The PDK used here is ASAP7 with modified .lib files: the timing, capacitance and power values were changed, while the .lef, .gds and wire RC files are unchanged. All results below are for the modified .lib, and differ from what the original PDK gives.

`src/rtl/prog_loader_pkg.sv`:
```
// Shared definitions for the program loader.
// Contents:
//   LEN_WORD          width of the length word and of each instruction word
//   DEFAULT_ACK_BYTE  reply byte for a successful (or empty) load
//   DEFAULT_NAK_BYTE  reply byte for a rejected length
//   state_t           one-hot loader states (5 bits)
//   max_words()       largest program size accepted for a given address width
package prog_loader_pkg;

  localparam int LEN_WORD = 32;

  localparam logic [7:0] DEFAULT_ACK_BYTE = 8'hAA;
  localparam logic [7:0] DEFAULT_NAK_BYTE = 8'h55;

  typedef enum logic [4:0] {
    S_IDLE = 5'b00001,
    S_LEN  = 5'b00010,
    S_DATA = 5'b00100,
    S_ACK  = 5'b01000,
    S_DONE = 5'b10000
  } state_t;

  // A program may fill the whole instruction memory, i.e. 2^addr_w words.
  function automatic logic [LEN_WORD-1:0] max_words(input int addr_w);
    return 32'd1 << addr_w;
  endfunction

endpackage

```
`src/rtl/prog_loader_byte_packer.sv`:
```
// byte_packer: assembles a big-endian 32-bit word from a stream of bytes.
// Ports:
//   clk, rstn    clock and asynchronous active-low reset
//   clear        synchronous restart of the byte counter and shift register
//   byte_in      incoming byte
//   byte_valid   byte_in is valid this cycle
//   word_out     assembled word; first byte of the group in [31:24]
//   word_valid   one-cycle pulse alongside the 4th byte of each group
module byte_packer
  import prog_loader_pkg::*;
(
  input  logic                clk,
  input  logic                rstn,
  input  logic                clear,
  input  logic [7:0]          byte_in,
  input  logic                byte_valid,
  output logic [LEN_WORD-1:0] word_out,
  output logic                word_valid
);

  logic [1:0]  byte_cnt;
  logic [23:0] shift_q;

  // Only the first three bytes need storage; the 4th is taken straight from
  // byte_in so the word is available in the same cycle it completes.
  always_ff @(posedge clk or negedge rstn) begin
    if (!rstn) begin
      byte_cnt <= 2'd0;
      shift_q  <= 24'd0;
    end else if (clear) begin
      byte_cnt <= 2'd0;
      shift_q  <= 24'd0;
    end else if (byte_valid) begin
      byte_cnt <= byte_cnt + 2'd1;
      shift_q  <= {shift_q[15:0], byte_in};
    end
  end

  assign word_out   = {shift_q, byte_in};
  assign word_valid = byte_valid && (byte_cnt == 2'd3) && !clear;

endmodule

```
`src/rtl/prog_loader.sv`:
```
// prog_loader: turns a UART byte stream (32-bit word count followed by that
// many 32-bit words, all big-endian) into instruction-memory writes, then
// replies with a single ack or nak byte.
// Ports:
//   clk, rstn                      clock, asynchronous active-low reset
//   start                          one-cycle pulse that begins a load
//   rx_data, rx_valid              received byte stream
//   imem_we, imem_addr, imem_wdata instruction-memory write port
//   tx_data, tx_write, tx_accepted reply byte handshake with the transmitter
//   busy                           load in progress (LEN through ACK)
//   done                           sticky, load finished and reply sent
//   err                            sticky, length rejected
//   words_loaded                   number of words written so far
module prog_loader
  import prog_loader_pkg::*;
#(
  parameter int         ADDR_W   = 15,
  parameter logic [7:0] ACK_BYTE = DEFAULT_ACK_BYTE,
  parameter logic [7:0] NAK_BYTE = DEFAULT_NAK_BYTE
) (
  input  logic                clk,
  input  logic                rstn,
  input  logic                start,
  input  logic [7:0]          rx_data,
  input  logic                rx_valid,
  output logic                imem_we,
  output logic [ADDR_W-1:0]   imem_addr,
  output logic [LEN_WORD-1:0] imem_wdata,
  output logic [7:0]          tx_data,
  output logic                tx_write,
  input  logic                tx_accepted,
  output logic                busy,
  output logic                done,
  output logic                err,
  output logic [ADDR_W:0]     words_loaded
);

  localparam logic [LEN_WORD-1:0] MAX_LEN = max_words(ADDR_W);

  state_t              state;
  logic [LEN_WORD-1:0] len;
  logic                start_ok;
  logic                byte_ok;
  logic [LEN_WORD-1:0] word;
  logic                word_valid;
  logic [ADDR_W:0]     next_loaded;

  // start is honoured only when no load is running; bytes only while the
  // length or data words are expected.
  assign start_ok    = start && ((state == S_IDLE) || (state == S_DONE));
  assign byte_ok     = rx_valid && ((state == S_LEN) || (state == S_DATA));
  assign next_loaded = words_loaded + (ADDR_W + 1)'(1);

  byte_packer u_packer (
    .clk        (clk),
    .rstn       (rstn),
    .clear      (start_ok),
    .byte_in    (rx_data),
    .byte_valid (byte_ok),
    .word_out   (word),
    .word_valid (word_valid)
  );

  // Main sequencer. The data path enters ACK with tx_write still low so the
  // request rises one cycle after the last write pulse; the length path sets
  // tx_write directly since nothing else happens in that cycle.
  always_ff @(posedge clk or negedge rstn) begin
    if (!rstn) begin
      state        <= S_IDLE;
      len          <= '0;
      imem_we      <= 1'b0;
      imem_addr    <= '0;
      imem_wdata   <= '0;
      tx_data      <= 8'd0;
      tx_write     <= 1'b0;
      busy         <= 1'b0;
      done         <= 1'b0;
      err          <= 1'b0;
      words_loaded <= '0;
    end else begin
      imem_we <= 1'b0;
      case (state)
        S_IDLE, S_DONE: begin
          if (start) begin
            state        <= S_LEN;
            busy         <= 1'b1;
            done         <= 1'b0;
            err          <= 1'b0;
            words_loaded <= '0;
          end
        end
        S_LEN: begin
          if (word_valid) begin
            len <= word;
            if (word == '0) begin
              state    <= S_ACK;
              tx_data  <= ACK_BYTE;
              tx_write <= 1'b1;
            end else if (word > MAX_LEN) begin
              state    <= S_ACK;
              tx_data  <= NAK_BYTE;
              tx_write <= 1'b1;
              err      <= 1'b1;
            end else begin
              state <= S_DATA;
            end
          end
        end
        S_DATA: begin
          if (word_valid) begin
            imem_we      <= 1'b1;
            imem_addr    <= words_loaded[ADDR_W-1:0];
            imem_wdata   <= word;
            words_loaded <= next_loaded;
            if (LEN_WORD'(next_loaded) == len) begin
              state   <= S_ACK;
              tx_data <= ACK_BYTE;
            end
          end
        end
        S_ACK: begin
          if (tx_write) begin
            if (tx_accepted) begin
              tx_write <= 1'b0;
              state    <= S_DONE;
              busy     <= 1'b0;
              done     <= 1'b1;
            end
          end else begin
            tx_write <= 1'b1;
          end
        end
        default: begin
          state    <= S_IDLE;
          busy     <= 1'b0;
          tx_write <= 1'b0;
        end
      endcase
    end
  end

endmodule

```
`config.mk`:
```
export PLATFORM = asap7
export DESIGN_NAME = prog_loader
export DESIGN_NICKNAME = d
export VERILOG_FILES = /design/src/rtl/prog_loader_pkg.sv /design/src/rtl/prog_loader_byte_packer.sv /design/src/rtl/prog_loader.sv
export SDC_FILE = /design/constraint.sdc
export NUM_CORES = 1
export LEC_CHECK = 0
export BC_NLDM_LIB_FILES = /design/modified/asap7sc7p5t_AO_RVT_FF_nldm_211120.lib /design/modified/asap7sc7p5t_INVBUF_RVT_FF_nldm_220122.lib /design/modified/asap7sc7p5t_OA_RVT_FF_nldm_211120.lib /design/modified/asap7sc7p5t_SIMPLE_RVT_FF_nldm_211120.lib /design/modified/asap7sc7p5t_SEQ_RVT_FF_nldm_220123.lib
export BUFFER_PORTS_ARGS = -buffer_cell BUFx4_ASAP7_75t_R
export CORE_MARGIN = 2
export CORE_UTILIZATION = 45
export CORNER = BC
export CTS_CLUSTER_DIAMETER = 5
export CTS_CLUSTER_SIZE = 8
export DETAILED_ROUTE_END_ITERATION = 12
export MAX_ROUTING_LAYER = M5
export PLACE_DENSITY_LB_ADDON = 0.12
export SLEW_MARGIN = 5
export SYNTH_ARGS = -nofsm -noshare
export SYNTH_HDL_FRONTEND = slang
export SYNTH_SLANG_ARGS = --single-unit
```
`constraint.sdc`:
```
# times in ps, capacitances in fF
create_clock -name clk -period 260 [get_ports clk]
set_input_delay 0 -clock clk [delete_from_list [all_inputs] [get_ports clk]]
set_output_delay 0 -clock clk [all_outputs]
set_load 0.5 [all_outputs]
```
`asap7_excerpts/config.mk`:
```
# From asap7/config.mk (excerpt)
# A value set with ?= is a default, which the design's own settings replace.
export DONT_USE_CELLS          = *x1p*_ASAP7* *xp*_ASAP7*
export DONT_USE_CELLS          += SDF* ICG*
export MIN_ROUTING_LAYER       ?= M2
export MIN_CLK_ROUTING_LAYER   ?= M4
export MAX_ROUTING_LAYER       ?= M7
```
`asap7_excerpts/tech.lef`:
```
# From asap7/lef/asap7_tech_1x_201209.lef (excerpt)
LAYER M2
  TYPE ROUTING ;
  DIRECTION HORIZONTAL ;
  WIDTH 0.018 ;
  PITCH 0.045 0.036 ;
END M2
LAYER M3
  TYPE ROUTING ;
  DIRECTION VERTICAL ;
  PITCH 0.036 ;
  WIDTH 0.018 ;
END M3
LAYER M4
  TYPE ROUTING ;
  DIRECTION HORIZONTAL ;
  PITCH 0.048 ;
  WIDTH 0.024 ;
END M4
LAYER M5
  TYPE ROUTING ;
  DIRECTION VERTICAL ;
  PITCH 0.048 ;
  WIDTH 0.024 ;
END M5
LAYER M6
  TYPE ROUTING ;
  DIRECTION HORIZONTAL ;
  PITCH 0.064 ;
  WIDTH 0.032 ;
END M6
LAYER M7
  TYPE ROUTING ;
  DIRECTION VERTICAL ;
  PITCH 0.064 ;
  WIDTH 0.032 ;
  TYPE ROUTING ;
  DIRECTION VERTICAL ;
END M7
# From asap7/lef/asap7sc7p5t_28_R_1x_220121a.lef (excerpt)
SITE asap7sc7p5t
  CLASS CORE ;
  SIZE 0.054 BY 0.270 ;
END asap7sc7p5t
```
`asap7_excerpts/setRC.tcl`:
```
# From asap7/setRC.tcl (excerpt)
# Resistance in kohm and capacitance in fF, per um of wire. Final timing uses extracted values instead.
set_layer_rc -layer M2 -resistance 4.62311E-02 -capacitance 1.84542E-01
set_layer_rc -layer M3 -resistance 3.63251E-02 -capacitance 1.53955E-01
set_layer_rc -layer M4 -resistance 2.03083E-02 -capacitance 1.89434E-01
set_layer_rc -layer M5 -resistance 1.93005E-02 -capacitance 1.71593E-01
set_layer_rc -layer M6 -resistance 1.18619E-02 -capacitance 1.76146E-01
set_layer_rc -layer M7 -resistance 1.25311E-02 -capacitance 1.47030E-01
set_wire_rc -signal -resistance 3.23151E-02 -capacitance 1.73323E-01
set_wire_rc -clock -resistance 5.13971E-02 -capacitance 1.44549E-01
```
`asap7_excerpts/modified/cells.lib`:
```
/* Modified .lib (not the original ASAP7 values) */
/* An excerpt, not the whole library; the values are the modified ones that the flow read. It holds,
   for a selection of cell families, the type with the most instances after synthesis of run 1. It
   also covers part of the worst setup path after synthesis of run 1. Delay tables are given for
   some arcs of that path, cut to the rows and columns near its slews and loads. Where several
   tables fit an arc's edges, the slowest sets its delay; tables that set no delay on this path are
   left out. The other tables are samples, cut to their first index points. Units and nominal
   conditions, the same in each file, are given once. Everything else is left out. */
/* /design/modified/asap7sc7p5t_AO_RVT_FF_nldm_211120.lib (modified) */
library (asap7sc7p5t_AO_RVT_FF_nldm_211120) {
  delay_model : table_lookup;
  capacitive_load_unit (1,ff);
  leakage_power_unit : "1pW";
  time_unit : "1ps";
  voltage_unit : "1V";
  nom_voltage : 0.77;
  lu_table_template (delay_template_7x7_x1) {
    variable_1 : input_net_transition;
    variable_2 : total_output_net_capacitance;
  }
  cell (AO31x2_ASAP7_75t_R) {
    area : 0.23328;
    pin (Y) {
      direction : output;
      function : "(A1 * A2 * A3) + (B)";
      max_capacitance : 92.16;
      timing () {
        related_pin : "A2";
        timing_sense : positive_unate;
        timing_type : combinational;
        cell_fall (delay_template_7x7_x1) {
          index_1 ("5, 10");
          index_2 ("1.44, 2.88, 5.76");
          values ( \
            "13.6274, 15.7616, 19.4277", \
            "14.7681, 16.9015, 20.575" \
          );
        }
      }
    }
    pin (A1) {
      direction : input;
      capacitance : 1.37264;
    }
    pin (A2) {
      direction : input;
      capacitance : 1.28501;
    }
    pin (A3) {
      direction : input;
      capacitance : 1.27384;
    }
    pin (B) {
      direction : input;
      capacitance : 1.10553;
    }
  }
  cell (AOI21x1_ASAP7_75t_R) {
    area : 0.11664;
    leakage_power () {
      value : 87.256;
    }
    pin (Y) {
      direction : output;
      function : "(!A1 * !B) + (!A2 * !B)";
      max_capacitance : 23.04;
    }
    pin (A1) {
      direction : input;
      capacitance : 1.37617;
    }
    pin (A2) {
      direction : input;
      capacitance : 1.20964;
    }
    pin (B) {
      direction : input;
      capacitance : 1.3782;
    }
  }
}
/* /design/modified/asap7sc7p5t_INVBUF_RVT_FF_nldm_220122.lib (modified) */
library (asap7sc7p5t_INVBUF_RVT_FF_nldm_211120) {
  lu_table_template (delay_template_7x7_x1) {
    variable_1 : input_net_transition;
    variable_2 : total_output_net_capacitance;
  }
  cell (BUFx2_ASAP7_75t_R) {
    area : 0.0729;
    leakage_power () {
      value : 79.1505;
    }
    pin (Y) {
      direction : output;
      function : "A";
      max_capacitance : 92.16;
    }
    pin (A) {
      direction : input;
      capacitance : 0.54819;
    }
  }
  cell (BUFx3_ASAP7_75t_R) {
    area : 0.08748;
    pin (Y) {
      direction : output;
      function : "A";
      max_capacitance : 92.16;
      timing () {
        related_pin : "A";
        timing_sense : positive_unate;
        timing_type : combinational;
        cell_fall (delay_template_7x7_x1) {
          index_1 ("5, 10");
          index_2 ("5.76, 11.52");
          values ( \
            "9.90126, 12.7799", \
            "10.8662, 13.746" \
          );
        }
      }
    }
    pin (A) {
      direction : input;
      capacitance : 0.658837;
    }
  }
  cell (INVx1_ASAP7_75t_R) {
    area : 0.04374;
    leakage_power () {
      value : 33.9208;
    }
    pin (Y) {
      direction : output;
      function : "!A";
      max_capacitance : 46.08;
      timing () {
        related_pin : "A";
        timing_sense : negative_unate;
        timing_type : combinational;
        cell_rise (delay_template_7x7_x1) {
          index_1 ("5, 10, 20");
          index_2 ("0.72, 1.44, 2.88");
          values ( \
            "4.32437, 5.96865, 9.18842", \
            "5.55498, 7.36882, 10.5741", \
            "7.29653, 9.70586, 13.5024" \
          );
        }
      }
    }
    pin (A) {
      direction : input;
      capacitance : 0.64953;
    }
  }
}
/* /design/modified/asap7sc7p5t_OA_RVT_FF_nldm_211120.lib (modified) */
library (asap7sc7p5t_OA_RVT_FF_nldm_211120) {
  lu_table_template (delay_template_7x7_x1) {
    variable_1 : input_net_transition;
    variable_2 : total_output_net_capacitance;
  }
  power_lut_template (power_template_7x7_x1) {
    variable_1 : input_transition_time;
    variable_2 : total_output_net_capacitance;
  }
  cell (OA211x2_ASAP7_75t_R) {
    area : 0.11664;
    pin (Y) {
      direction : output;
      function : "(A1 * B * C) + (A2 * B * C)";
      max_capacitance : 92.16;
      timing () {
        related_pin : "B";
        timing_sense : positive_unate;
        timing_type : combinational;
        when : "(A1 * A2 * C)";
        cell_fall (delay_template_7x7_x1) {
          index_1 ("5, 10, 20");
          index_2 ("1.44, 2.88");
          values ( \
            "19.1782, 21.3374", \
            "20.3659, 22.5226", \
            "22.7116, 24.8714" \
          );
        }
      }
    }
    pin (A1) {
      direction : input;
      capacitance : 0.443756;
    }
    pin (A2) {
      direction : input;
      capacitance : 0.467744;
    }
    pin (B) {
      direction : input;
      capacitance : 0.358354;
    }
    pin (C) {
      direction : input;
      capacitance : 0.366754;
    }
  }
  cell (OA21x2_ASAP7_75t_R) {
    area : 0.10206;
    leakage_power () {
      value : 89.9787;
    }
    pin (Y) {
      direction : output;
      function : "(A1 * B) + (A2 * B)";
      max_capacitance : 92.16;
      internal_power () {
        related_pin : "B";
        when : "(!A1 * A2)";
        rise_power (power_template_7x7_x1) {
          index_1 ("5, 10, 20");
          index_2 ("1.44, 2.88, 5.76");
          values ( \
            "0.137082, 0.143426, 0.150495", \
            "0.133357, 0.13928, 0.146725", \
            "0.130354, 0.134593, 0.137204" \
          );
        }
      }
    }
    pin (A1) {
      direction : input;
      capacitance : 0.507053;
    }
    pin (A2) {
      direction : input;
      capacitance : 0.531762;
    }
    pin (B) {
      direction : input;
      capacitance : 0.521783;
    }
  }
}
/* /design/modified/asap7sc7p5t_SIMPLE_RVT_FF_nldm_211120.lib (modified) */
library (asap7sc7p5t_SIMPLE_RVT_FF_nldm_250407) {
  lu_table_template (delay_template_7x7) {
    variable_1 : input_net_transition;
    variable_2 : total_output_net_capacitance;
  }
  power_lut_template (power_template_7x7) {
    variable_1 : input_transition_time;
    variable_2 : total_output_net_capacitance;
  }
  cell (AND2x2_ASAP7_75t_R) {
    area : 0.08748;
    cell_leakage_power : 78.595;
    leakage_power () {
      value : 78.595;
    }
    pin (Y) {
      direction : output;
      function : "(A * B)";
      max_capacitance : 92.16;
      timing () {
        related_pin : "A";
        timing_sense : positive_unate;
        timing_type : combinational;
        cell_rise (delay_template_7x7) {
          index_1 ("5, 10");
          index_2 ("1.44, 2.88, 5.76");
          values ( \
            "8.79588, 10.302, 12.9001", \
            "9.38298, 10.8877, 13.4823" \
          );
        }
      }
    }
    pin (A) {
      direction : input;
      capacitance : 0.463732;
    }
    pin (B) {
      direction : input;
      capacitance : 0.473149;
    }
  }
  cell (NAND2x1_ASAP7_75t_R) {
    area : 0.08748;
    cell_leakage_power : 70.8321;
    leakage_power () {
      value : 70.8321;
    }
    pin (Y) {
      direction : output;
      function : "(!A) + (!B)";
      max_capacitance : 46.08;
      timing () {
        related_pin : "A";
        timing_sense : negative_unate;
        timing_type : combinational;
        cell_rise (delay_template_7x7) {
          index_1 ("5, 10");
          index_2 ("0.72, 1.44, 2.88");
          values ( \
            "7.057, 8.87905, 12.4209", \
            "8.54852, 10.3815, 13.9474" \
          );
        }
      }
    }
    pin (A) {
      direction : input;
      capacitance : 0.917133;
    }
    pin (B) {
      direction : input;
      capacitance : 0.918467;
    }
  }
  cell (NOR2x1_ASAP7_75t_R) {
    area : 0.08748;
    cell_leakage_power : 59.6348;
    leakage_power () {
      value : 59.6348;
    }
    pin (Y) {
      direction : output;
      function : "(!A * !B)";
      max_capacitance : 46.08;
      timing () {
        related_pin : "A";
        timing_sense : negative_unate;
        timing_type : combinational;
        cell_rise (delay_template_7x7) {
          index_1 ("5, 10");
          index_2 ("0.72, 1.44");
          values ( \
            "4.66781, 5.96741", \
            "5.50625, 6.84733" \
          );
        }
      }
    }
    pin (A) {
      direction : input;
      capacitance : 0.947813;
    }
    pin (B) {
      direction : input;
      capacitance : 0.960645;
    }
  }
  cell (OR3x1_ASAP7_75t_R) {
    area : 0.08748;
    cell_leakage_power : 76.447;
    leakage_power () {
      value : 76.447;
    }
    pin (Y) {
      direction : output;
      function : "(A) + (B) + (C)";
      max_capacitance : 46.08;
      timing () {
        related_pin : "C";
        timing_sense : positive_unate;
        timing_type : combinational;
        cell_fall (delay_template_7x7) {
          index_1 ("5, 10");
          index_2 ("1.44, 2.88");
          values ( \
            "23.2078, 27.6375", \
            "24.1265, 28.5551" \
          );
        }
      }
      internal_power () {
        related_pin : "C";
        rise_power (power_template_7x7) {
          index_1 ("5, 10");
          index_2 ("0.72, 1.44, 2.88");
          values ( \
            "0.31097, 0.321147, 0.329499", \
            "0.303229, 0.311321, 0.320905" \
          );
        }
      }
    }
    pin (A) {
      direction : input;
      capacitance : 0.601399;
    }
    pin (B) {
      direction : input;
      capacitance : 0.564132;
    }
    pin (C) {
      direction : input;
      capacitance : 0.594567;
    }
  }
  cell (TIEHIx1_ASAP7_75t_R) {
    area : 0.04374;
    cell_leakage_power : 0.873494;
    leakage_power () {
      value : 0.873494;
    }
    pin (H) {
      direction : output;
      function : "1";
    }
  }
  cell (XNOR2x1_ASAP7_75t_R) {
    area : 0.17496;
    pin (Y) {
      direction : output;
      function : "(A * B) + (!A * !B)";
      max_capacitance : 46.08;
      timing () {
        related_pin : "A";
        timing_sense : positive_unate;
        timing_type : combinational;
        when : "B";
        cell_fall (delay_template_7x7) {
          index_1 ("10, 20, 40");
          index_2 ("0.72, 1.44");
          values ( \
            "12.1572, 13.4697", \
            "14.2815, 15.6604", \
            "17.5249, 18.9379" \
          );
        }
      }
    }
    pin (A) {
      direction : input;
      capacitance : 1.84934;
    }
    pin (B) {
      direction : input;
      capacitance : 1.86916;
    }
  }
  cell (XNOR2x2_ASAP7_75t_R) {
    area : 0.16038;
    cell_leakage_power : 121.948;
    leakage_power () {
      value : 121.948;
    }
    pin (Y) {
      direction : output;
      function : "(A * B) + (!A * !B)";
      max_capacitance : 92.16;
    }
    pin (A) {
      direction : input;
      capacitance : 1.19046;
    }
    pin (B) {
      direction : input;
      capacitance : 1.11577;
    }
  }
}
/* /design/modified/asap7sc7p5t_SEQ_RVT_FF_nldm_220123.lib (modified) */
library (asap7sc7p5t_SEQ_RVT_FF_nldm_220123) {
  lu_table_template (delay_template_7x7) {
    variable_1 : input_net_transition;
    variable_2 : total_output_net_capacitance;
  }
  power_lut_template (passive_power_template_7x1) {
    variable_1 : input_transition_time;
  }
  cell (DFFASRHQNx1_ASAP7_75t_R) {
    area : 0.37908;
    leakage_power () {
      value : 215.458;
    }
    pin (QN) {
      direction : output;
      function : "IQN";
      max_capacitance : 46.08;
      timing () {
        related_pin : "CLK";
        timing_sense : non_unate;
        timing_type : rising_edge;
        cell_fall (delay_template_7x7) {
          index_1 ("5, 10");
          index_2 ("1.44, 2.88, 5.76");
          values ( \
            "23.4556, 27.1188, 32.7061", \
            "24.3472, 28.0108, 33.5964" \
          );
        }
      }
    }
    pin (CLK) {
      direction : input;
      capacitance : 0.442774;
      internal_power () {
        when : "(!D * !RESETN * !SETN * !QN)";
        rise_power (passive_power_template_7x1) {
          index_1 ("5, 10");
          values ( \
            "0.18063, 0.178016" \
          );
        }
      }
    }
    pin (D) {
      direction : input;
      capacitance : 0.548618;
    }
    pin (RESETN) {
      direction : input;
      capacitance : 0.70656;
    }
    pin (SETN) {
      direction : input;
      capacitance : 1.02472;
    }
    ff (IQN,IQNN) {
      clear : "!SETN";
      clocked_on : "CLK";
      next_state : "!D";
      preset : "!RESETN";
    }
  }
}
```
(results with the modified .lib)
## Yosys cells after proc, flatten, opt, wreduce, memory -nomap -nowiden

Cells that the tools add are included.

| cells by class | value |
|---|---|
| order comparisons | 1 |
| eq/ne operators | 16 |
| bitwise gates (word level) | 2 |
| add/sub/neg operators | 2 |
| multiplexer cells | 41 |
| reductions and logical operators | 25 |

Operators with widths:

| kind | number |
|---|---|
| 24-bit 2-to-1 mux | 2 |
| 8-bit 2-to-1 mux | 5 |
| 16-bit by 32-bit == test with 1-bit output | 1 |
| 32-bit by 16-bit greater-than comparator with 1-bit output (second input constant) | 1 |
| 32-bit logical NOT | 1 |
| 16-bit 2-to-1 mux | 2 |
| 16-bit case mux with 2 select lines | 1 |
| 5-bit 2-to-1 mux | 6 |
| 5-bit case mux with 4 select lines | 1 |
| 16-bit by 1-bit adder with 16-bit output (second input constant) | 1 |
| 8-bit case mux with 2 select lines | 1 |
| 1-bit 2-to-1 mux | 15 |
| 5-bit AND reduction | 2 |
| 2-bit nonzero test | 5 |
| 4-bit 2-to-1 mux | 2 |
| 2-bit by 1-bit != test with 1-bit output (second input constant) | 4 |
| 2-bit != test (second input constant) | 4 |
| 4-bit AND reduction | 2 |
| 1-bit case mux with 3 select lines | 2 |
| 3-bit AND reduction | 2 |
| 6-bit AND reduction | 1 |
| 5-bit by 1-bit == test with 1-bit output (second input constant) | 1 |
| 5-bit by 2-bit == test with 1-bit output (second input constant) | 1 |
| 5-bit by 3-bit == test with 1-bit output (second input constant) | 1 |
| other kinds (14) | 23 |

| storage, ports and cells | value |
|---|---|
| output and inout bits | 76 |
| flip-flop bits (word level) | 139 |
| input bits | 13 |
| logic and storage cells | 100 |

## Depth between registers and ports, before layout

Gate-level depths: netlist of run 1.

| logic depth | value |
|---|---|
| word-level depth | 7 |
| mapped depth | 10 |
| gate-level depth less buffers | 7 |

## Modules after synthesis

A second synthesis of run 1 with hierarchy kept.

| unflattened totals | value |
|---|---|
| cells, all modules | 710 |
| area total of the unflattened synthesis | 100.398 µm² |

Modules (own cells, without submodules):

| module | area each (µm²) | seq. area each (µm²) | times used | cells an instance |
|---|---|---|---|---|
| prog_loader | 80.175 | 40.562 | 1 | 563 |
| byte_packer | 20.222 | 9.856 | 1 | 147 |

## Least setup slack after synthesis of run 1

Ideal clock, no wire load.

| timing | value |
|---|---|
| kind | flip-flop to flip-flop |
| start point | register words_loaded[4] |
| end point | register state[3] |
| period minus slack after synthesis | 203.8 ps |
| library setup time | 3.1 ps |
| arrival | 200.7 ps |
| slack | 56.2 ps |
| data required time | 256.9 ps |
| path buffers | 1 |
| stages on the path, launching flop included | 9 |
| cells stage by stage | DFFASRHQNx1 -> OR5x1 -> OR3x1 -> BUFx3 -> OR3x1 -> XNOR2x1 -> OA211x2 -> AO31x2 -> AO21x2 |

| between the ends | value |
|---|---|
| cells in the longest elaborated chain, start to end | 4 |

RTL lines:

| element | line | text |
|---|---|---|
| start: declaration | prog_loader.sv:35 | `output logic [ADDR_W:0] words_loaded` |
| start signal: assignment | prog_loader.sv:114 | `words_loaded <= next_loaded;` |
| 16-bit by 1-bit adder with 16-bit output | prog_loader.sv:52 | `assign next_loaded = words_loaded + (ADDR_W + 1)'(1);` |
| 16-bit by 32-bit == test with 1-bit output | prog_loader.sv:115 | `if (LEN_WORD'(next_loaded) == len) begin` |
| 2-bit by 1-bit != test with 1-bit output (no source line) | n/a |  |
| 6-bit AND reduction (no source line) | n/a |  |
| end signal: assignment | prog_loader.sv:69 | `state <= S_IDLE;` |
| end signal: assignment | prog_loader.sv:116 | `state <= S_ACK;` |
| end signal: assignment | prog_loader.sv:125 | `state <= S_DONE;` |
| end: declaration | prog_loader.sv:40 | `state_t state;` |

No other way between the ends.
A chain may end at the register's enable or synchronous reset.

## Worst setup path in the final report of run 1

| timing | value |
|---|---|
| start point | register state[2] |
| end point | register imem_wdata[1] |

| between the ends | value |
|---|---|
| cells in the longest elaborated chain, start to end | 6 |
| elaborated cells on any way between the ends | 12 |
| those cells by class | eq/ne (4); reduce/logical (8) |

RTL lines:

| element | line | text |
|---|---|---|
| start signal: assignment | prog_loader.sv:69 |  |
| start signal: assignment | prog_loader.sv:85 | `state <= S_LEN;` |
| start signal: assignment | prog_loader.sv:96 | `state <= S_ACK;` |
| 5-bit by 2-bit == test with 1-bit output (tied with other cells) | prog_loader.sv:51 | `assign byte_ok = rx_valid && ((state == S_LEN) \|\| (state == S_DATA));` |
| 1-bit logical OR, on equally long branches | prog_loader.sv:51, prog_loader.sv:50 |  |
| 1-bit logical AND, on equally long branches | prog_loader.sv:51, prog_loader.sv:50 |  |
| 1-bit logical AND / 1-bit logical NOT (equally long branches) | prog_loader_byte_packer.sv:40 | `assign word_valid = byte_valid && (byte_cnt == 2'd3) && !clear;` |
| 1-bit logical AND | prog_loader_byte_packer.sv:40 |  |
| 2-bit AND reduction (no source line) * | n/a |  |
| end signal: assignment | prog_loader.sv:113 | `imem_wdata <= word;` |
| end: declaration | prog_loader.sv:28 | `output logic [LEN_WORD-1:0] imem_wdata,` |

Mark *: on every way between the ends. The rest lies on a longest branch, timed or not.

## The excerpt's cells in the synthesized netlist of run 1

Instances and area:

| cell type | number | area (µm²) |
|---|---|---|
| DFFASRHQNx1 | 133 | 50.418 |
| INVx1 | 86 | 3.762 |
| OA21x2 | 53 | 5.409 |
| OR3x1 | 47 | 4.112 |
| BUFx2 | 46 | 3.353 |
| AND2x2 | 43 | 3.762 |
| NAND2x1 | 34 | 2.974 |
| AOI21x1 | 32 | 3.732 |
| NOR2x1 | 19 | 1.662 |
| XNOR2x2 | 15 | 2.406 |
| OA211x2 | 4 | 0.467 |
| BUFx3 | 2 | 0.175 |
| AO31x2 | 1 | 0.233 |
| XNOR2x1 | 1 | 0.175 |
| TIEHIx1 | 1 | 0.044 |
| types not in the excerpt (15) | 146 | 15.790 |
| all cells | 663 | 98.473 |

## Worst setup path after synthesis of run 1, arc by arc

Ideal clock, no wire load.

| start of the path | value |
|---|---|
| kind | flip-flop to flip-flop |
| launch clock arrival | 0.0 ps |

Arc by arc:

| cell type | arc | edge in and out | slew at the input (ps) | load (fF) | arc delay (ps) |
|---|---|---|---|---|---|
| DFFASRHQNx1 | CLK -> QN | rise -> fall | 0.0 | 4.86 | 30.1 |
| OR5x1 | E -> Y | fall -> fall | 21.0 | 2.91 | 44.0 |
| OR3x1 | A -> Y | fall -> fall | 23.7 | 0.66 | 23.6 |
| BUFx3 | A -> Y | fall -> fall | 8.8 | 6.03 | 10.8 |
| OR3x1 | C -> Y | fall -> fall | 7.9 | 2.86 | 28.1 |
| XNOR2x1 | A -> Y | fall -> fall | 19.6 | 0.35 | 13.5 |
| OA211x2 | B -> Y | fall -> fall | 6.4 | 1.78 | 20.0 |
| AO31x2 | A2 -> Y | fall -> fall | 9.1 | 1.84 | 15.1 |
| AO21x2 | A2 -> Y | fall -> fall | 7.9 | 0.55 | 15.5 |

| at the end point | value |
|---|---|
| arrival | 200.7 ps |
| data required time | 256.9 ps |
| slack | 56.2 ps |

(results with the modified .lib)
==> results of run 1 <==
-- report_power, final --
part           internal [W]  total, W  switching (W)  leakage, nW
sequential         0.000385  0.000499       0.000114         17.1
clock              0.000409  0.000695       0.000286         4.65
combinational      0.000268  0.000601       0.000332         42.1
-- synth_stat cells (all sizes together) (2+ instances only) --
master and instances:
OA21 53, AND4 10, AOI21 32, AO22 2
AO32 9, OR4 7, AO21 33, AND5 6
DFFASRHQN 133, OR2 9, NAND2 34, BUF 48
XOR2 7, XNOR2 16, AND2 43, OAI21 35
AOI211 3, NAND3 4, OR3 47, NOR2 19
AND3 17, OA211 4, OR5 3, INV 86
-- critical path: stages, from the launching register on --
cell	delay [ps]
DFFASRHQNx1	35
XNOR2x2	24
OR5x1	55
OR2x2	29
INVx2	7
BUFx6f	9
AND2x2	16
AO21x1	11
-- layout make-up --
cell class,instances,share of cell area (%)
Sequential cell,133,41.3
Multi-Input combinational cell,395,33.4
Timing Repair Buffer,135,10.4
Tie cell,133,4.77
Clock buffer,25,4.15
Inverter,86,3.09
Tap cell,108,2.58
Clock inverter,5,0.311
-- cell families (layout without fill, tap and decap cells) --
| group | after synthesis | after routing | synth area share (%) |
|---|---|---|---|
| AO/OA/AOI/OAI | 173 | 173 | 19.1 |
| flip-flops | 133 | 133 | 51.2 |
| XOR/XNOR | 23 | 23 | 3.76 |
| other | 1 | 133 | 0.0444 |
| AND/OR/NAND/NOR | 199 | 199 | 18.5 |
| buffers and inverters | 134 | 251 | 7.40 |
-- worst max-delay path by stage --
stage | endpoint | slack (ps) | cells past startpoint
3_5_place_dp | state[3]$_DFFE_PN0P_ | 43 | 7
2_1_floorplan | state[3]$_DFFE_PN0P_ | 56 | 8
5_1_grt | imem_wdata[2]$_DFFE_PN0P_ | 30 | 7
6_report | imem_wdata[1]$_DFFE_PN0P_ | 32 | 7
3_3_place_gp | state[3]$_DFFE_PN0P_ | 46 | 7
4_1_cts | state[3]$_DFFE_PN0P_ | 41 | 7
-- through the flow --
step / hold WS [ps] / utilization, % / cell area, um^2
2_1_floorplan: -15.0 / - / 104
3_3_place_gp: 12.0 / 53.2 / 114
3_5_place_dp: 12.6 / 53.2 / 114
4_1_cts: 1.05 / 57.0 / 122
5_1_grt: 1.24 / 57.0 / 122
6_report: 2.49 / 57.0 / 122
-- state kept, by name (all words and copies together), names as in the netlist --
name,count
imem_addr,15
u_packer.shift_q,24
state,5
busy,1
done,1
len,32
tx_data,2
tx_write,1
words_loaded,16
u_packer.byte_cnt,2
imem_we,1
err,1
imem_wdata,32
-- routing by layer --
layer | part of all wire, % | wire (um) | vias to the layer above
M7 | 0 | 0 | -
M3 | 48 | 1040 | 344
M2 | 40 | 858 | 3904
M6 | 0 | 0 | 0
M1 | - | - | 2535
M4 | 9.0 | 193 | 60
M5 | 2.6 | 55 | 0
-- repair_timing --
item,CTS,global route
setup buffers,0,0
endpoints found under the hold margin,112,0
setup endpoints to repair,0,0
hold buffers,35,0
==> results.toml, run 1 <==
[critical_path]
crit_fanout = 54
critPathLaunchType = "flop"
crit-reg2reg-launch = "state[2]$_DFFE_PN0P_"
rr_worst_depth = 7
worstPathArrival_ps = 254
worst_r2r_endpoint = "imem_wdata[1]$_DFFE_PN0P_"
cp-startpoint = "state[2]$_DFFE_PN0P_"
crit_required_ps = 286
endpoint_kind = "flop"
r2r_slack_ps = 32
critical_path_class = "flop to flop"

[clock_network]
clkSlewWorstSetupHoldPaths_ps = 6
cts_sinks = 133
numCtsBuffers = 17
cts-htree-levels = 4
worstSkewPairLatency_ps = 36
cts_resized = 0
clock_path_buffers = 2
cts_tree = "built"
cts_root_buf = "BUFx4"

[place]
hpwl_mm = 1.52
dp_slack_ps = 42.9
dpl.cell_count = 955
gp_congestion = 0.621
port_buffers = 88

[logic_synthesis]
synth_seq_cells = 133
synth.area.top_cells = "DFFASRHQNx1, OA21x2, OR3x1"
synth_cells = 663
synthFlopType = "DFFASRHQNx1"
syn_area_um2 = 98.5
yosysUniqueCellTypes = 30
async_flop_share_pct = 100
ys_seq_area_share_pct = 51.2
ys_warn_count = 1
synth_top_area_cell = "DFFASRHQNx1"
syn_avg_cell_area_um2 = 0.149
synthDominantCellAreaShare_pct = 51.2

[floorplanning]
start_util_pct = 46.0
die-area_um2 = 353
io_pins = 89
die_w_um = 18.8
die_h_um = 18.8
core_um2 = 214
rows = 54

[layout]
layout-drive-gt1-share_pct = 32.8
finalNonFillerCells = 1020
layout_common_cells = "DFFASRHQNx1, TIEHIx1, BUFx4, INVx1, OA21x2"
multiInputGateArea_um2 = 40.7
area_delta_synth_final_pct = 23.9
seq_area_um2 = 50.4
fin_nets = 914
diodes = 0
fill_cells = 1123

[timing]
finalSetupViolCount = 0
setup_tns_ps = 0
maxSlewHeadroom_pct = 53.0
slew_viol_final = 0
hold_viol_final = 0
setup_slack_ps = 32.1
period_share_pct = 87.7
tightest_slew_ps = 150
fmax_ghz = 4.39
skew_ps = 2.91
rsz0062_at_grt = "false"
period_minus_slack_ps = 228

[global_routing]
grt_max_degree = 62
use_m3_pct = 14.3
gr-max-usage-layer = "M2"
grt_pass1_wl_mm = 3.35
grt_util_m2_pct = 17.8
grt_overflow_total = 0
grt_usage_pct = 9.68
grt_use_m4_pct = 2.59
grt_pass1_vias = 6180

[min_path]
worstHoldEndpoint = "u_packer.shift_q[2]$_DFFE_PN0P_"
hold_start = "rx_data[2]"
hold_depth = 5
hp-class = "input port to flop"

[flow_run]
maxCapViolCount = 0

[drt]
avgRoutedWirePerCell_um = 2.10
drc = 0
num_vias = 6843
routed_wl_mm = 2.15
routed_via_density = 6.71
firstDrtPassIters = 4
drt_iter0_drc = 211
antenna_left = 0

[status]
status = "completed"

[pwr]
power_leakage_nw = 63.9
total_power_w = 0.00179
peakVddDrop_mv = 7.34
p_per_area_mw_per_mm2 = 14700
No activity file was read; power rests on OpenSTA's default activity.
==> inputs of run 2 (changes only) <==
--- a/config.mk
+++ b/config.mk
@@ -7,12 +7,15 @@
 export LEC_CHECK = 0
 export BC_NLDM_LIB_FILES = /design/modified/asap7sc7p5t_AO_RVT_FF_nldm_211120.lib /design/modified/asap7sc7p5t_INVBUF_RVT_FF_nldm_220122.lib /design/modified/asap7sc7p5t_OA_RVT_FF_nldm_211120.lib /design/modified/asap7sc7p5t_SIMPLE_RVT_FF_nldm_211120.lib /design/modified/asap7sc7p5t_SEQ_RVT_FF_nldm_220123.lib
 export BUFFER_PORTS_ARGS = -buffer_cell BUFx4_ASAP7_75t_R
+export CELL_PAD_IN_SITES_DETAIL_PLACEMENT = 0
+export CELL_PAD_IN_SITES_GLOBAL_PLACEMENT = 2
 export CORE_MARGIN = 2
-export CORE_UTILIZATION = 45
+export CORE_UTILIZATION = 40
 export CORNER = BC
 export CTS_CLUSTER_DIAMETER = 5
 export CTS_CLUSTER_SIZE = 8
 export DETAILED_ROUTE_END_ITERATION = 12
+export GPL_TIMING_DRIVEN = 1
 export MAX_ROUTING_LAYER = M5
 export PLACE_DENSITY_LB_ADDON = 0.12
 export SLEW_MARGIN = 5
(results with the modified .lib)
==> results.toml, run 2 (synthesized netlist as in run 1, its figures left out) <==
[critical_path]
crit-reg2reg-launch = "words_loaded[1]$_DFFE_PN0P_"
worstPathArrival_ps = 251
critical_path_class = "flop to flop"
path_delay_family = "simple AND/OR/NAND/NOR gates"
cpMaxStageDelayCell = "OR3x1"
rr_worst_depth = 7
crit_top_cell = "OR3x1"
worst_r2r_endpoint = "state[3]$_DFFE_PN0P_"
cp_num_buf_inv = 0
crit_chain = "OR5x1, OR3x1, OR3x1, XNOR2x1, OA211x2, AO31x2, AO21x2"
crit_fanout = 9
endpoint_kind = "flop"
path_depth = 7
cp_slowest_stage_delay_ps = 40
r2r_slack_ps = 40
cp-startpoint = "words_loaded[1]$_DFFE_PN0P_"
critPathLaunchType = "flop"
crit_required_ps = 291
crit_path_end = "state[3]$_DFFE_PN0P_"

[drt]
routed_wl_mm = 2.19
firstDrtPassIters = 6
drc = 0
drt_iter0_drc = 141
routed_via_density = 6.55
avgRoutedWirePerCell_um = 2.13
num_vias = 6716
antenna_left = 0

[timing]
period_share_pct = 84.6
fmax_ghz = 4.54
holdWs_ps = -0.0871
hold_viol_final = 1
finalSetupViolCount = 0
tightest_slew_ps = 187
slew_viol_final = 0
setup_tns_ps = 0
rsz0062_at_grt = "false"
maxSlewHeadroom_pct = 41.5
period_minus_slack_ps = 220
skew_ps = 2.96

[clock_network]
clkSlewWorstSetupHoldPaths_ps = 8
cts_sinks = 133
clock_path_buffers = 2
worstSkewPairLatency_ps = 35
numCtsBuffers = 17
cts_tree = "built"
cts-htree-levels = 4
cts_root_buf = "BUFx4"

[layout]
diodes = 0
layout_common_cells = "DFFASRHQNx1, TIEHIx1, BUFx4, INVx1, OA21x2"
reg.largest.list = "imem_wdata: 32 flops, len: 32 flops, u_packer.shift_q: 24 flops"
layout-drive-gt1-share_pct = 32.8
postLayoutCoreUtil_pct = 50.8
fin_nets = 912
area_delta_synth_final_pct = 24.0
fin_area_um2 = 122

[pwr]
p_per_area_mw_per_mm2 = 14800
peakVddDrop_mv = 5.76
power_leakage_nw = 63.9

[status]
violations = "negative hold slack"
status = "finished, violations left"

[global_routing]
grt_usage_pct = 9.01
grt_overflow_total = 0
grt_pass1_wl_mm = 3.46
grt_pass1_vias = 6300
grt_max_degree = 134

[place]
gp_congestion = 0.619
hpwl_mm = 1.57
dpl_cell_area_um2 = 114
port_buffers = 88

[floorplanning]
start_util_pct = 41.0
die-area_um2 = 388
rows = 57
io_pins = 89
die_h_um = 19.7
core_um2 = 240
die_w_um = 19.7

[min_path]
hp-class = "input port to asynchronous set/reset pin"

[flow_run]
maxCapViolCount = 0
==> run 2: cell count changes in the layout (fill, tap and decap cells not counted) <==
cell and change:
INVx3 -2, INVx5 +1, BUFx12 -1, BUFx2 -2, INVx4 +4
==> run 2: timing repair <==
| action | 4_1_cts | 5_1_grt |
|---|---|---|
| setup buffers | 0 | 0 |
| hold buffers | 32 | 1 |
| hold endpoints to repair | 43 | 2 |
| gates resized for setup | 0 | 0 |
==> run 2: per-stage QoR <==
stage          cells  power (W)  worst slack, ps
2_1_floorplan    795   0.000942             56.2
3_3_place_gp     961    0.00108             45.8
3_5_place_dp     961    0.00108             42.4
4_1_cts         1025    0.00182             40.1
5_1_grt         1026    0.00188             34.8
6_report        1026    0.00180             40.0
==> run 2: layout make-up <==
class,instances,area [um^2]
clock buffers,24,4.83
clock inverters,8,0.685
fillers,1264,118
inverters,86,3.78
multi-input cells,395,40.7
flip-flops and latches,133,50.4
well taps,114,3.32
tie cells,133,5.82
repair buffers,133,12.6
==> run 2: worst min path at each step <==
stage               cells after the start  slack (ps)                               to  startpoint
finish                                  3       -0.09                 done$_DFFE_PN0P_        rstn
global route                            5           1  u_packer.shift_q[2]$_DFFE_PN0P_  rx_data[2]
CTS                                     5         0.4  u_packer.shift_q[2]$_DFFE_PN0P_  rx_data[2]
detailed placement                      3          16  u_packer.shift_q[7]$_DFFE_PN0P_  rx_data[7]
global placement                        3          16  u_packer.shift_q[7]$_DFFE_PN0P_  rx_data[7]
floorplan                               0         -15             state[0]$_DFFE_PN1P_        rstn
==> run 2: report_power, final <==
part           switching (W)  internal (W)
Combinational       0.000331      0.000268
Clock               0.000305      0.000399
Sequential          0.000114      0.000385
==> run 2: per-layer routing <==
metal,track usage (%),wire length [um]
M7,-,0
M6,-,0
M5,1.55,48
M4,2.41,177
M3,13.4,1050
M2,16.4,909
==> run 2: worst register-to-register path: cells and delay by family, from the launching register on <==
| kind | cells | stage delay (ps) |
|---|---|---|
| xor gates and xnor gates | 1 | 14 |
| and+or+nand+nor | 3 | 115 |
| AOI/OAI and AO/OA | 3 | 52 |
| DFF | 1 | 35 |
==> inputs of run 3 (changes only) <==
--- a/config.mk
+++ b/config.mk
@@ -10,7 +10,7 @@
 export CELL_PAD_IN_SITES_DETAIL_PLACEMENT = 0
 export CELL_PAD_IN_SITES_GLOBAL_PLACEMENT = 2
 export CORE_MARGIN = 2
-export CORE_UTILIZATION = 40
+export CORE_UTILIZATION = 36
 export CORNER = BC
 export CTS_CLUSTER_DIAMETER = 5
 export CTS_CLUSTER_SIZE = 8
==> constraint.sdc (replaced) <==
# times in ps, capacitances in fF
create_clock -name clk -period 184 [get_ports clk]
set_input_delay 0 -clock clk [delete_from_list [all_inputs] [get_ports clk]]
set_output_delay 0 -clock clk [all_outputs]
set_load 0.5 [all_outputs]
(results with the modified .lib)
==> results.toml, run 3 (synthesized netlist as in run 1, its figures left out) <==
[clock_network]
clkSlewWorstSetupHoldPaths_ps = 7
cts_tree = "built"
cts_sinks = 133
worstSkewPairLatency_ps = 37
clock_path_buffers = 2
cts-htree-levels = 4
numCtsBuffers = 17
cts_resized = 0
cts_root_buf = "BUFx4"

[timing]
slew_viol_final = 0
skew_ps = 4.16
rsz0062_at_grt = "true"
period_share_pct = 104
setup_tns_ps = -16.3
setup_slack_ps = -7.65
maxSlewHeadroom_pct = 68.1
period_minus_slack_ps = 192
hold_viol_final = 0
tightest_slew_ps = 102
fmax_ghz = 5.22
holdWs_ps = 2.55
finalSetupViolCount = 3

[global_routing]
grt_max_degree = 45
grt_pass1_wl_mm = 3.69
grt_overflow_total = 0
grt_usage_pct = 8.79
grt_pass1_vias = 6610

[flow_run]
maxCapViolCount = 0

[floorplanning]
core_um2 = 267
die-area_um2 = 422
start_util_pct = 36.9
io_pins = 89
die_w_um = 20.5
die_h_um = 20.5
rows = 60

[layout]
fin_nets = 964
fin_area_um2 = 128
layout-drive-gt1-share_pct = 36.4
layout_common_cells = "DFFASRHQNx1, TIEHIx1, BUFx4, INVx1, OA21x2"
diodes = 0
area_delta_synth_final_pct = 29.6
reg.largest.list = "imem_wdata: 32 flops, len: 32 flops, u_packer.shift_q: 24 flops"

[drt]
drc = 0
antenna_left = 0
firstDrtPassIters = 4
drt_iter0_drc = 182
routed_wl_mm = 2.35
routed_via_density = 6.54
avgRoutedWirePerCell_um = 2.17
num_vias = 7086

[pwr]
power_leakage_nw = 71.4
p_per_area_mw_per_mm2 = 20900
peakVddDrop_mv = 9.61

[min_path]
hp-class = "input port to flop"

[critical_path]
endpoint_kind = "flop"
critPathLaunchType = "flop"
crit_fanout = 4
crit_required_ps = 216
worstPathArrival_ps = 224
critical_path_class = "flop to flop"

[place]
dpl_cell_area_um2 = 118
dp_slack_ps = -10.1
hpwl_mm = 1.71
port_buffers = 88
gp_congestion = 0.619

[status]
violations = "negative setup slack"
status = "finished, violations left"
run 3: cell types whose count changed in the layout (fill, tap and decap cells not counted):
cell	before	now
BUFx3	10	49
INVx4	5	2
OR3x1	47	46
BUFx12	3	1
BUFx8	1	2
OR3x2	0	1
BUFx24	1	3
BUFx2	35	39
BUFx6f	2	10
INVx3	2	4
run 3: routing by layer:
| metal | routed length, um | up-vias | track usage (%) |
|---|---|---|---|
| M7 | 0 | - | - |
| M6 | 0 | 0 | - |
| M5 | 38 | 0 | 1.20 |
| M4 | 185 | 60 | 2.53 |
| M3 | 1120 | 342 | 13.1 |
| M2 | 1010 | 4047 | 16.2 |
| M1 | - | 2637 | - |
run 3: critical path: stages, from the launching register on:
cell,delay [ps]
DFFASRHQNx1,23
OR5x1,34
BUFx3,9
BUFx6f,7
OR3x1,24
AO32x1,23
AO32x1,23
AND5x1,12
AO31x2,16
AO21x2,16
run 3: power breakdown:
group	internal, W	switching, W	leakage [nW]	total [W]
clock network	0.000625	0.000440	5.11	0.00107
registers	0.000543	0.000135	17.1	0.000678
logic	0.000417	0.000513	49.2	0.000930
run 3: layout make-up:
cell class	instances	area, um^2
tap	120	3.50
clock buffer	24	5.34
inverter	86	3.78
tie	133	5.82
fill	1397	139
sequential	133	50.4
timing repair buffer	185	17.5
clock inverter	7	0.569
multi-input combinational	395	40.7
run 3: metrics by stage:
stage,utilization [%],power (W),instances
floorplan,-,0.00134,795
global placement,44.4,0.00158,1009
detailed placement,44.4,0.00158,1009
CTS,47.8,0.00270,1081
global route,47.8,0.00279,1083
finish,47.8,0.00267,1083
run 3: worst paths after layout:
kind | startpoint | end | slack (ps) | depth (start not counted)
setup / recovery | words_loaded[3]$_DFFE_PN0P_ | state[3]$_DFFE_PN0P_ | -8 | 9
hold / removal | rx_data[2] | u_packer.shift_q[2]$_DFFE_PN0P_ | 3 | 5
setup reg to reg | words_loaded[3]$_DFFE_PN0P_ | state[3]$_DFFE_PN0P_ | -8 | 9
hold reg to reg | done$_DFFE_PN0P_ | done$_DFFE_PN0P_ | 22 | 1
max in group asynchronous | rstn | imem_wdata[27]$_DFFE_PN0P_ | 127 | 7
min in group asynchronous | rstn | u_packer.shift_q[5]$_DFFE_PN0P_ | 8 | 6
run 3: timing repair:
item	4_1_cts	5_1_grt
setup buffers	3	2
hold endpoints to repair	105	0
endpoints found under the setup margin	4	22
pin swaps	9	8
hold buffers	38	0
